`src/rtl/uart_pkg.sv`:
```
// Shared constants for the serial-debug UART receive path: defaults, FSM state codes,
// bit-timer modes and the counter-width helper.
package uart_pkg;

  localparam int DEFAULT_OSR       = 16;
  localparam int DEFAULT_DATA_BITS = 8;

  localparam logic [2:0] ST_IDLE   = 3'd0;
  localparam logic [2:0] ST_START  = 3'd1;
  localparam logic [2:0] ST_DATA   = 3'd2;
  localparam logic [2:0] ST_PARITY = 3'd3;
  localparam logic [2:0] ST_STOP   = 3'd4;

  typedef enum logic {
    MODE_HALF = 1'b0,
    MODE_FULL = 1'b1
  } timer_mode_t;

  // Smallest width w (at least 1) with 2**w >= n.
  function automatic int cnt_width(input int n);
    int w;
    w = 1;
    while ((1 << w) < n) w++;
    return w;
  endfunction

endpackage

```
`src/rtl/uart_bit_timer.sv`:
```
// Oversample-tick counter for the UART receiver. It emits a one-clk 'due' strobe at
// half a bit (start qualification) or at a full bit (data, parity and stop sampling).
module uart_bit_timer
  import uart_pkg::*;
#(
  parameter int OSR = DEFAULT_OSR
) (
  input  logic        clk,
  input  logic        rst,
  input  logic        fr_div,
  input  logic        clear,
  input  timer_mode_t mode,
  output logic        due
);

  localparam int CW = cnt_width(OSR);

  logic          tick;
  logic [CW-1:0] cnt;
  logic [CW-1:0] target;

  assign tick   = ~fr_div;
  assign target = (mode == MODE_HALF) ? CW'(OSR / 2 - 1) : CW'(OSR - 1);
  assign due    = tick && !clear && (cnt == target);

  // Every compare restarts the count, so cnt never wraps.
  always_ff @(posedge clk) begin
    if (rst) begin
      cnt <= '0;
    end else if (tick) begin
      if (clear || (cnt == target)) cnt <= '0;
      else                          cnt <= cnt + 1'b1;
    end
  end

endmodule

```
`src/rtl/uart_rx_ctrl.sv`:
```
// UART receive sequencer: qualifies the start bit, samples data mid-bit, checks the stop bit.
// Define UART_PARITY_EN to add an even-parity bit between the data bits and the stop bit.
module uart_rx_ctrl
  import uart_pkg::*;
#(
  parameter int OSR       = DEFAULT_OSR,
  parameter int DATA_BITS = DEFAULT_DATA_BITS
) (
  input  logic                 clk,
  input  logic                 rst,
  input  logic                 fr_div,
  input  logic                 rxd,
  output logic [DATA_BITS-1:0] rx_data,
  output logic                 vld_rx,
  output logic                 frm_err,
  output logic                 busy,
  output logic                 par_err
);

  localparam int IDX_W = cnt_width(DATA_BITS + 1);
  localparam logic [IDX_W-1:0] LAST_IDX = IDX_W'(DATA_BITS - 1);

  logic                 rxd_meta;
  logic                 rxd_s;
  logic [2:0]           state;
  logic [IDX_W-1:0]     idx;
  logic [DATA_BITS-1:0] shift;
  logic                 armed;
  logic                 tick;
  logic                 due;
  logic                 timer_clear;
  timer_mode_t          timer_mode;

  assign tick        = ~fr_div;
  assign busy        = (state != ST_IDLE);
  assign timer_clear = (state == ST_IDLE);
  assign timer_mode  = (state == ST_START) ? MODE_HALF : MODE_FULL;

  always_ff @(posedge clk) begin
    if (rst) begin
      rxd_meta <= 1'b1;
      rxd_s    <= 1'b1;
    end else begin
      rxd_meta <= rxd;
      rxd_s    <= rxd_meta;
    end
  end

  uart_bit_timer #(
    .OSR (OSR)
  ) u_bit_timer (
    .clk    (clk),
    .rst    (rst),
    .fr_div (fr_div),
    .clear  (timer_clear),
    .mode   (timer_mode),
    .due    (due)
  );

`ifdef UART_PARITY_EN
  logic par_bad;
  logic par_err_q;
  assign par_err = par_err_q;
`else
  assign par_err = 1'b0;
`endif

  // A low stop bit disarms start detection until the line is seen high again,
  // so a break or stuck-low line cannot spawn endless frames.
  always_ff @(posedge clk) begin
    if (rst) begin
      state   <= ST_IDLE;
      idx     <= '0;
      shift   <= '0;
      rx_data <= '0;
      vld_rx  <= 1'b0;
      frm_err <= 1'b0;
      armed   <= 1'b0;
`ifdef UART_PARITY_EN
      par_bad   <= 1'b0;
      par_err_q <= 1'b0;
`endif
    end else begin
      vld_rx  <= 1'b0;
      frm_err <= 1'b0;
`ifdef UART_PARITY_EN
      par_err_q <= 1'b0;
`endif
      if (tick) begin
        if (rxd_s) armed <= 1'b1;
        case (state)
          ST_IDLE: begin
            if (armed && !rxd_s) state <= ST_START;
          end
          ST_START: begin
            if (rxd_s) begin
              state <= ST_IDLE;
            end else if (due) begin
              state <= ST_DATA;
              idx   <= '0;
            end
          end
          ST_DATA: begin
            if (due) begin
              shift <= {rxd_s, shift[DATA_BITS-1:1]};
              idx   <= idx + 1'b1;
              if (idx == LAST_IDX) begin
`ifdef UART_PARITY_EN
                state <= ST_PARITY;
`else
                state <= ST_STOP;
`endif
              end
            end
          end
`ifdef UART_PARITY_EN
          ST_PARITY: begin
            if (due) begin
              par_bad <= (^shift) ^ rxd_s;
              state   <= ST_STOP;
            end
          end
`endif
          ST_STOP: begin
            if (due) begin
              if (rxd_s) begin
                rx_data <= shift;
                vld_rx  <= 1'b1;
              end else begin
                frm_err <= 1'b1;
                armed   <= 1'b0;
              end
`ifdef UART_PARITY_EN
              par_err_q <= par_bad;
`endif
              state <= ST_IDLE;
            end
          end
          default: state <= ST_IDLE;
        endcase
      end
    end
  end

endmodule
```
`config.mk`:
```
export PLATFORM = asap7
export DESIGN_NAME = uart_rx_ctrl
export DESIGN_NICKNAME = d
export VERILOG_FILES = /design/src/rtl/uart_pkg.sv /design/src/rtl/uart_bit_timer.sv /design/src/rtl/uart_rx_ctrl.sv
export SDC_FILE = /design/constraint.sdc
export NUM_CORES = 1
export LEC_CHECK = 0
export BUFFER_PORTS_ARGS = -buffer_cell BUFx3_ASAP7_75t_R
export CAP_MARGIN = 20
export CORE_MARGIN = 1
export CORE_UTILIZATION = 47
export CORNER = TC
export CTS_CLUSTER_DIAMETER = 5
export DETAILED_ROUTE_END_ITERATION = 8
export PLACE_DENSITY = 0.64
export SLEW_MARGIN = 20
export SYNTH_ARGS = -nofsm -noshare
export SYNTH_HDL_FRONTEND = slang
export SYNTH_SLANG_ARGS = --single-unit
```
`constraint.sdc`:
```
# times in ps, capacitances in fF
create_clock -name clk -period 469 [get_ports clk]
set_input_delay 23.45 -clock clk [delete_from_list [all_inputs] [get_ports clk]]
set_output_delay 23.45 -clock clk [all_outputs]
set_load 0.5 [all_outputs]
```
==> flow_metrics.tcl, run 1 <==
set metrics [dict create \
    syn-cell-area_um2 22.8 \
    grt_usage 0.0640 \
    drc 0 \
    clk_latency_ps 51 \
    slowest_stage "DFFHQNx1" \
    drt-total-wl_um 388 \
    synth_cells 174 \
    fin_setup_tns_ps 0 \
    cts_made_buffers 5 \
    slew_viol_final 0 \
    cts_tree "built" \
    place_congestion 0.502 \
    placementRows 25 \
    worstPathRequired_ps 505 \
    postCtsSetupBuffers 0 \
    rsz0062_at_grt "no" \
    core-area_um2 46.7 \
    power.density_nw_per_um2 6730 \
    clockBufferDepth 2 \
    setup_violations 0 \
    yosysWarnings 1 \
    syn2layout_area_growth_pct 12.3 \
    worstSetupEndpointType "flip-flop" \
    m2_length_um 163 \
    start_kind "flip-flop" \
    diodes 0 \
    port_buffers 14 \
    fillCellCount 252 \
    clock-skew-final_ps 4.64 \
    worstSetupPathType "reg -> reg" \
    gr-total-overflow 0 \
    clockRootBuffer "BUFx2" \
    pin_count 16 \
    drtAntennaViolNets 0 \
    dp_hpwl_um 283 \
    hold_violations 0 \
    drive_above_1_share 0.262 \
    wl_per_cell_um 1.64 \
    grt_max_degree 20 \
    setup_slack_ps 154 \
    ys_types 30 \
    grt_pass1_wl_um 635 \
    ys_ff_latch 32 \
    drtIter0Drc 23 \
    dr_wl_m3_um 180 \
    slew_headroom 0.610 \
    via_per_inst 6.35 \
    cts_sinks 32 \
    wl_m4_um 34 \
    hold_slack_ps 7.37 \
    reg2reg_depth 5 \
    cp.arrival_ps 351 \
    fmax_mhz 3170 \
    finalCritPeriodShare 0.672 \
    tightest_slew_ps 125 \
    die_x_um 8.97 \
    cp_cell_sequence "NAND2x2, OR3x2, AO21x2, OR5x1, AOI211x1" \
    vias 1504 \
    layout.nets 190 \
    clk_pin_slew_worst_paths_ps 30 \
    yosysSeqAreaShare 0.409 \
    p_leak_nw 22.8 \
    avgSynthCellArea_um2 0.131 \
    max_stage_delay_ps 89 \
    outcome "completed" \
    htreeDepth 2 \
    dieArea_um2 80.4 \
    place_ws_ps 161 \
    layout_min_cycle_time_ps 315 \
    hold-path-cell-count 3 \
    initial_core_util 0.489 \
    maxCapViolCount 0 \
    crit_fanout 9 \
    grt_pass1_vias 1423 \
    synth_nets 178 \
    ir_worst_vdd_mv 1.44 \
    dr.pass1.iters 3 \
    die_height_um 8.97 \
    power.total_w 0.000172 \
    hp-class "in -> reg" \
]
-- cells in the final DEF (no fill, tap or decap), drive strengths merged, types with 2 or more instances in the layout --
master	n
DFFHQN	32
INV	28
BUF	24
NAND2	13
AND4	11
AO21	11
AOI211	10
OA211	10
OR3	8
AND3	7
NOR2	5
AND2	4
OR4	4
OR2	3
AOI21	3
OA21	3
OAI21	2
-- synth_stat cells, drive strengths merged --
library cell	number	area, um^2
AOI221	1	0.204
NOR2	5	0.437
AO32	1	0.117
OA21	3	0.306
OR5	1	0.117
NAND2	13	1.20
OAI21	2	0.233
AO21	11	0.977
AO22	1	0.131
TIELO	1	0.0437
AOI22	1	0.146
AND3	7	0.612
OR2	3	0.262
OA211	10	1.17
AOI21	3	0.350
AND4	11	1.12
OR4	4	0.408
OR3	8	0.714
AND2	4	0.350
INV	28	1.22
AO211	1	0.233
AO221	1	0.146
AOI211	10	1.75
DFFHQN	32	9.33
AO31	1	0.233
BUF	11	1.02
-- where the power goes --
group	leakage, nW	switching (W)	internal, W	total [W]
registers	7.02	0.00000339	0.0000828	0.0000862
clock network	1.26	0.0000277	0.0000379	0.0000656
logic	14.5	0.0000114	0.00000925	0.0000207
total	22.8	0.0000425	0.000130	0.000172
-- final timing paths --
path	startpoint	end	slack (ps)
worst min-delay path	rxd	rxd_meta$_SDFF_PP1_	7
worst max register to register	state[1]$_SDFFE_PP0P_	rx_data[4]$_SDFFE_PP0P_	154
worst min register to register	rxd_meta$_SDFF_PP1_	rxd_s$_SDFF_PP1_	45
worst max-delay path	state[1]$_SDFFE_PP0P_	rx_data[4]$_SDFFE_PP0P_	154
-- worst max-delay path: cells and delay by family (launching register included) --
kind	cells	cell delay [ps]
AO/OA/AOI/OAI	2	62
flip-flops	1	89
AND/OR/NAND/NOR	3	146
-- what timing repair did --
item	4_1_cts	5_1_grt
hold endpoints to repair	1	2
hold buffers	1	1
resized for setup	0	0
-- sequential cells by signal (all words and copies together) (netlist names) --
name             cells
rx_data              8
shift                8
idx                  4
u_bit_timer.cnt      4
state                3
armed                1
frm_err              1
rxd_meta             1
rxd_s                1
vld_rx               1
-- kinds of logic after synthesis --
logic type,after synthesis,share of synthesized area
and+or+nand+nor,56,0.229
AOI/OAI and AO/OA,46,0.262
DFF,32,0.409
buffers and inverters,39,0.0983
other,1,0.00192
-- metal layers --
layer	vias up	global-route usage	share of wire
M7	-	0	0
M3	88	0.117	0.46
M1	628	-	-
M4	16	0.0262	0.088
M2	772	0.150	0.42
M6	0	0	0
M5	0	0.0198	0.023
-- metrics by stage --
stage / std cells / utilization / instance area, um^2
floorplan: 174 / - / 22.8
global placement: 227 / 0.525 / 24.5
detailed placement: 227 / 0.525 / 24.5
CTS: 236 / 0.548 / 25.6
global route: 237 / 0.549 / 25.6
finish: 237 / 0.549 / 25.6
-- area by class of cell --
| cell class | count | area (um^2) | share of cell area |
|---|---|---|---|
| tie | 1 | 0.0437 | 0.00171 |
| inverter | 28 | 1.22 | 0.0478 |
| multi-input combinational | 102 | 11.2 | 0.437 |
| timing repair buffer | 16 | 1.37 | 0.0535 |
| sequential | 32 | 9.33 | 0.364 |
| tap | 50 | 1.46 | 0.0569 |
| clock buffer | 8 | 0.991 | 0.0387 |
Note: power is estimated with default switching activity, not from simulation.
==> run 2: changes to the inputs <==
Settings changed: PLACE_DENSITY 0.64 to 0.67.
Clock period 469 ps to 263 ps, I/O delays scaled along.
==> run 2 against run 1 <==
Net effect:
- maximum frequency is 21% higher
- first-iteration DRC count down 26%
- non-clock buffer count rose by 23
- hold slack lost 3.2 ps
- flip-flop and latch count unchanged
- die area unchanged
- global-route usage up 0.67 points
- combinational power rose by 140%
- wire length increased by 5.9%
- sequential share of layout area down 2.4 points
- power increased by 66%
- clock-buffer cell count shrank 1
- critical path type unchanged
- critical endpoint is now rx_data[6]$_SDFFE_PP0P_
- largest cell class unchanged
==> flow_metrics.tcl, run 2 (synthesis results as in run 1) <==
set metrics [dict create \
    wl_per_cell_um 1.58 \
    place_congestion 0.508 \
    setup_slack_ps 3.06 \
    slew_headroom 0.636 \
    grt_max_degree 20 \
    clockRootBuffer "BUFx2" \
    initial_core_util 0.489 \
    drive_above_1_share 0.352 \
    switching_share 0.275 \
    start_kind "flip-flop" \
    syn2layout_area_growth_pct 20.5 \
    clock-skew-final_ps 4.37 \
    via_per_inst 6.25 \
    slew_viol_final 0 \
    p_int_w 0.000208 \
    finalCritPeriodShare 0.988 \
    dp_hpwl_um 311 \
    drt-total-wl_um 411 \
    cts_sinks 32 \
    power.density_nw_per_um2 10400 \
    clockBufferDepth 2 \
    place_ws_ps 4.91 \
    gr-total-overflow 0 \
    maxCapViolCount 0 \
    drc 0 \
    diodes 0 \
    dieArea_um2 80.4 \
    tightest_slew_ps 116 \
    ir_worst_vdd_mv 2.05 \
    grt_usage 0.0707 \
    layout.nets 213 \
    placementRows 25 \
    pwr-share-seq 0.531 \
    htreeDepth 2 \
    grt_pass1_wl_um 700 \
    dr.pass1.iters 2 \
    layout_common_cells "33 x BUFx3, 30 x DFFHQNx1, 28 x INVx1" \
    pin_count 16 \
    vias 1625 \
    drtAntennaViolNets 0 \
    hp-class "in -> reg" \
    wl_m4_um 28 \
    worstSetupEndpointType "flip-flop" \
    drtIter0Drc 17 \
    worstSetupPathType "reg -> reg" \
    p_sw_w 0.0000789 \
    fillCellCount 252 \
    setup_violations 0 \
    clk_pin_slew_worst_paths_ps 31 \
    cts_tree "built" \
    worstPathRequired_ps 299 \
    clk_latency_ps 51 \
    hold_violations 0 \
    rsz0062_at_grt "yes" \
    cp.arrival_ps 296 \
    layout_min_cycle_time_ps 260 \
    crit_fanout 9 \
    fmax_mhz 3850 \
    die_height_um 8.97 \
    fin_setup_tns_ps 0 \
    outcome "completed" \
    p_leak_nw 27.1 \
    pwr-share-clk 0.295 \
    top_regs "rx_data (8), shift (8)" \
    final_common_cell "BUFx3" \
    rrSetupSlack_ps 3 \
    dr_wl_m3_um 210 \
    die_x_um 8.97 \
    p_comb_frac 0.174 \
    cts_made_buffers 5 \
    m2_length_um 162 \
    core-area_um2 46.7 \
    grt_pass1_vias 1550 \
    port_buffers 14 \
]
run 2: what timing repair did:
item / 4_1_cts / 5_1_grt
pin swaps: 0 / 4
resized for setup: 2 / 2
setup buffers: 0 / 2
hold buffers: 3 / 0
endpoints found under the setup margin: 3 / 6
endpoints found under the hold margin: 2 / 0
run 2: stage by stage:
stage / hold WS, ps / area (um^2) / power, W / cells / util
final: 4.21 / 27.5 / 0.000286 / 260 / 0.590
after detailed placement: 38.5 / 26.3 / 0.000205 / 247 / 0.564
after CTS: 2.94 / 27.2 / 0.000286 / 258 / 0.583
after global placement: 38.3 / 26.3 / 0.000204 / 247 / 0.564
after floorplan: 23.3 / 22.8 / 0.000194 / 174 / -
after global routing: 2.46 / 27.5 / 0.000296 / 260 / 0.590
run 2: critical path, stage by stage, from the launching register on:
cell      delay, ps
DFFHQNx2         78
NAND2x2          14
OR3x2            37
AO21x2           27
OR5x1            45
BUFx6f           26
AOI211x1         16
run 2: layout make-up:
class,count,area (um^2),share of cell area
Multi-Input combinational cell,102,11.2,0.408
Sequential cell,32,9.36,0.340
Timing Repair Buffer,39,3.54,0.129
Tap cell,50,1.46,0.0530
Inverter,28,1.22,0.0445
Clock buffer,7,0.598,0.0217
Clock inverter,1,0.0729,0.00265
Tie cell,1,0.0437,0.00159
run 2: path summary, 6_finish.rpt:
| path | startpoint | endpoint | cells after the start |
|---|---|---|---|
| max | state[1]$_SDFFE_PP0P_ | rx_data[6]$_SDFFE_PP0P_ | 6 |
| min | rst | u_bit_timer.cnt[3]$_SDFFE_PP0N_ | 3 |
| max reg2reg | state[1]$_SDFFE_PP0P_ | rx_data[6]$_SDFFE_PP0P_ | 6 |
| min reg2reg | rxd_meta$_SDFF_PP1_ | rxd_s$_SDFF_PP1_ | 1 |
run 2: power groups by stage:
stage               registers, W  logic (W)  clock network (W)
floorplan               0.000157  0.0000367                  0
global placement        0.000158  0.0000460                  0
detailed placement      0.000158  0.0000467                  0
CTS                     0.000152  0.0000476          0.0000862
global route            0.000152  0.0000519          0.0000919
finish                  0.000152  0.0000499          0.0000846
run 2: layer usage:
layer,part of all wire,GRT usage,up-vias
M4,0.068,0.0247,15
M3,0.51,0.147,82
M2,0.39,0.151,854
M1,-,-,674
M7,0,0,-
M6,0,0,0
M5,0.022,0.0198,0
==> run 3: changes to the inputs <==
Settings changed: SYNTH_HIERARCHICAL set to 1, SYNTH_MINIMUM_KEEP_SIZE set to 0.
==> run 3 against run 2 <==
Net effect:
- critical path depth increased by 2
- die area decreased by 4.6%
- clock skew decreased by 0.26 ps
- synthesized cell count decreased by 5.2%
- sequential share of layout area increased by 0.11 points
- flip-flop and latch count unchanged
- register-to-register slack got worse by 36 ps
- wire length decreased by 14%
- critical path type unchanged
- largest cell class unchanged
- the run now ends with setup timing unresolved
- via count decreased by 6.1%
==> flow_metrics.tcl, run 3 <==
set metrics [dict create \
    synth_comb_area_leader "simple AND/OR/NAND/NOR gates" \
    yosysTopAreaCellShare 0.434 \
    port_buffers 14 \
    clockBufferDepth 2 \
    syn-cell-area_um2 21.5 \
    finalCritPeriodShare 1.13 \
    dr.pass1.iters 2 \
    worstSetupPathType "reg -> reg" \
    wl_m4_um 24 \
    hold_violations 0 \
    synthTopCellsByCount "32 x DFFHQNx1, 27 x INVx1, 19 x OA211x2" \
    grt_pass1_wl_um 619 \
    clock-skew-final_ps 4.11 \
    place_congestion 0.505 \
    dr_wl_m3_um 165 \
    synth_compound_area_frac 0.228 \
    placementRows 24 \
    yosys-top-cells-area "DFFHQNx1 43%, OA211x2 10%, NAND2x1 6.5%" \
    start_kind "flip-flop" \
    synth_cells 165 \
    drtIter0Drc 32 \
    syn2layout_area_growth_pct 27.2 \
    avgSynthCellArea_um2 0.130 \
    drc 0 \
    via_per_inst 5.87 \
    drt-total-wl_um 355 \
    cts_tree "built" \
    synth_nets 169 \
    rsz0062_at_grt "yes" \
    ys_ff_latch 32 \
    slew_headroom 0.665 \
    place_area_um2 25.4 \
    gr-total-overflow 0 \
    layout_common_cells "40 x BUFx3, 32 x DFFHQNx1, 25 x INVx1" \
    yosys.area_share.simple 0.231 \
    violations "setup timing" \
    maxCapViolCount 0 \
    worstPathRequired_ps 312 \
    wl_per_cell_um 1.37 \
    htreeDepth 2 \
    m2_length_um 154 \
    cp.arrival_ps 345 \
    synthXorXnorAreaFrac 0.0149 \
    die_height_um 8.76 \
    pin_count 16 \
    rrSetupSlack_ps -33 \
    ys_types 33 \
    seq_area_um2 9.33 \
    grt_pass1_vias 1424 \
    synthAdderAreaFrac 0 \
    final_common_cell "BUFx3" \
    setup_violations 26 \
    clk_pin_slew_worst_paths_ps 29 \
    yosysMostFrequentCell "DFFHQNx1" \
    power.density_nw_per_um2 11100 \
    slew_viol_final 0 \
    layout_min_cycle_time_ps 296 \
    outcome "finished with violations" \
    fin_util 0.630 \
    synth_area_leader_cell "DFFHQNx1" \
    layout.nets 215 \
    vias 1526 \
    diodes 0 \
    fmax_mhz 3380 \
    stdcell_area_um2 27.3 \
    place_ws_ps -31.6 \
    ir_worst_vdd_mv 2.56 \
    drtAntennaViolNets 0 \
    fillCellCount 237 \
    die_x_um 8.76 \
    synth_async_sr_flop_share 0 \
    yosysSeqAreaShare 0.434 \
    yosysWarnings 33 \
    core-area_um2 43.4 \
    clockRootBuffer "BUFx2" \
    setup_slack_ps -32.9 \
    tightest_slew_ps 107 \
    drive_above_1_share 0.500 \
    p_leak_nw 30.1 \
    top_regs "rx_data (8), shift (8)" \
    ys.flop_type "DFFHQNx1" \
    cts_made_buffers 5 \
    grt_usage 0.0622 \
    dp_hpwl_um 270 \
    clk_latency_ps 51 \
    cts_sinks 32 \
    hp-class "in -> reg" \
    multi_input_area_um2 10.3 \
    crit_fanout 8 \
    dieArea_um2 76.8 \
    grt_max_degree 18 \
    initial_core_util 0.495 \
    worstSetupEndpointType "flip-flop" \
]
-- run 3: path summary, 6_finish.rpt --
kind,start,endpoint,cells after the start
min,rst,state[1]$_SDFFE_PP0P_,4
max,state[0]$_SDFFE_PP0P_,rx_data[5]$_SDFFE_PP0P_,8
min reg2reg,rxd_meta$_SDFF_PP1_,rxd_s$_SDFF_PP1_,1
max reg2reg,state[0]$_SDFFE_PP0P_,rx_data[5]$_SDFFE_PP0P_,8
-- run 3: worst max-delay path, cell delays in order, from the launching register on --
cell and delay, ps:
DFFHQNx1 67, OR3x1 39, XNOR2x2 28, OR3x1 32, INVx2 13, AND5x2 39
AND2x4 29, NAND2x1 10, OA211x2 36
-- run 3: routing by layer --
layer,track usage,part of all wire
M2,0.139,0.43
M3,0.114,0.46
M4,0.0273,0.068
M5,0.0241,0.028
M6,0,0
M7,0,0
-- run 3: what timing repair did --
| action | in CTS | in global routing |
|---|---|---|
| setup endpoints to repair | 25 | 26 |
| setup buffers | 3 | 4 |
| resized for setup | 2 | 1 |
| pin swaps | 6 | 5 |
| endpoints found under the hold margin | 8 | 0 |
| hold buffers | 4 | 0 |
-- run 3: cell type report --
cell class | instances | share of cell area
multi-input combinational | 96 | 0.377
sequential | 32 | 0.341
timing repair buffer | 46 | 0.148
tap | 48 | 0.0512
inverter | 29 | 0.0485
clock buffer | 8 | 0.0325
tie | 1 | 0.00160
-- run 3: cell families (layout without fill, tap and decap cells) --
kind of cell / Yosys count / in the layout
AO/OA/AOI/OAI: 43 / 43
XOR/XNOR: 2 / 2
buffers and inverters: 36 / 83
flip-flops: 32 / 32
other: 1 / 1
AND/OR/NAND/NOR: 51 / 51
-- run 3: power by group --
part	internal, W	total, W	switching, W
Combinational	0.0000265	0.0000489	0.0000224
Sequential	0.000147	0.000150	0.00000262
Clock	0.0000578	0.000106	0.0000481
Total	0.000231	0.000305	0.0000732
-- run 3: through the flow --
step                      total power [W]  cells  setup TNS [ps]  hold WS (ps)
after global routing             0.000312    260            -776          2.77
after detailed placement         0.000202    241            -474          35.5
final                            0.000305    260            -578          5.00
after CTS                        0.000304    256            -514          3.73
after floorplan                  0.000187    165            -920          23.3
after global placement           0.000201    241            -419          35.5
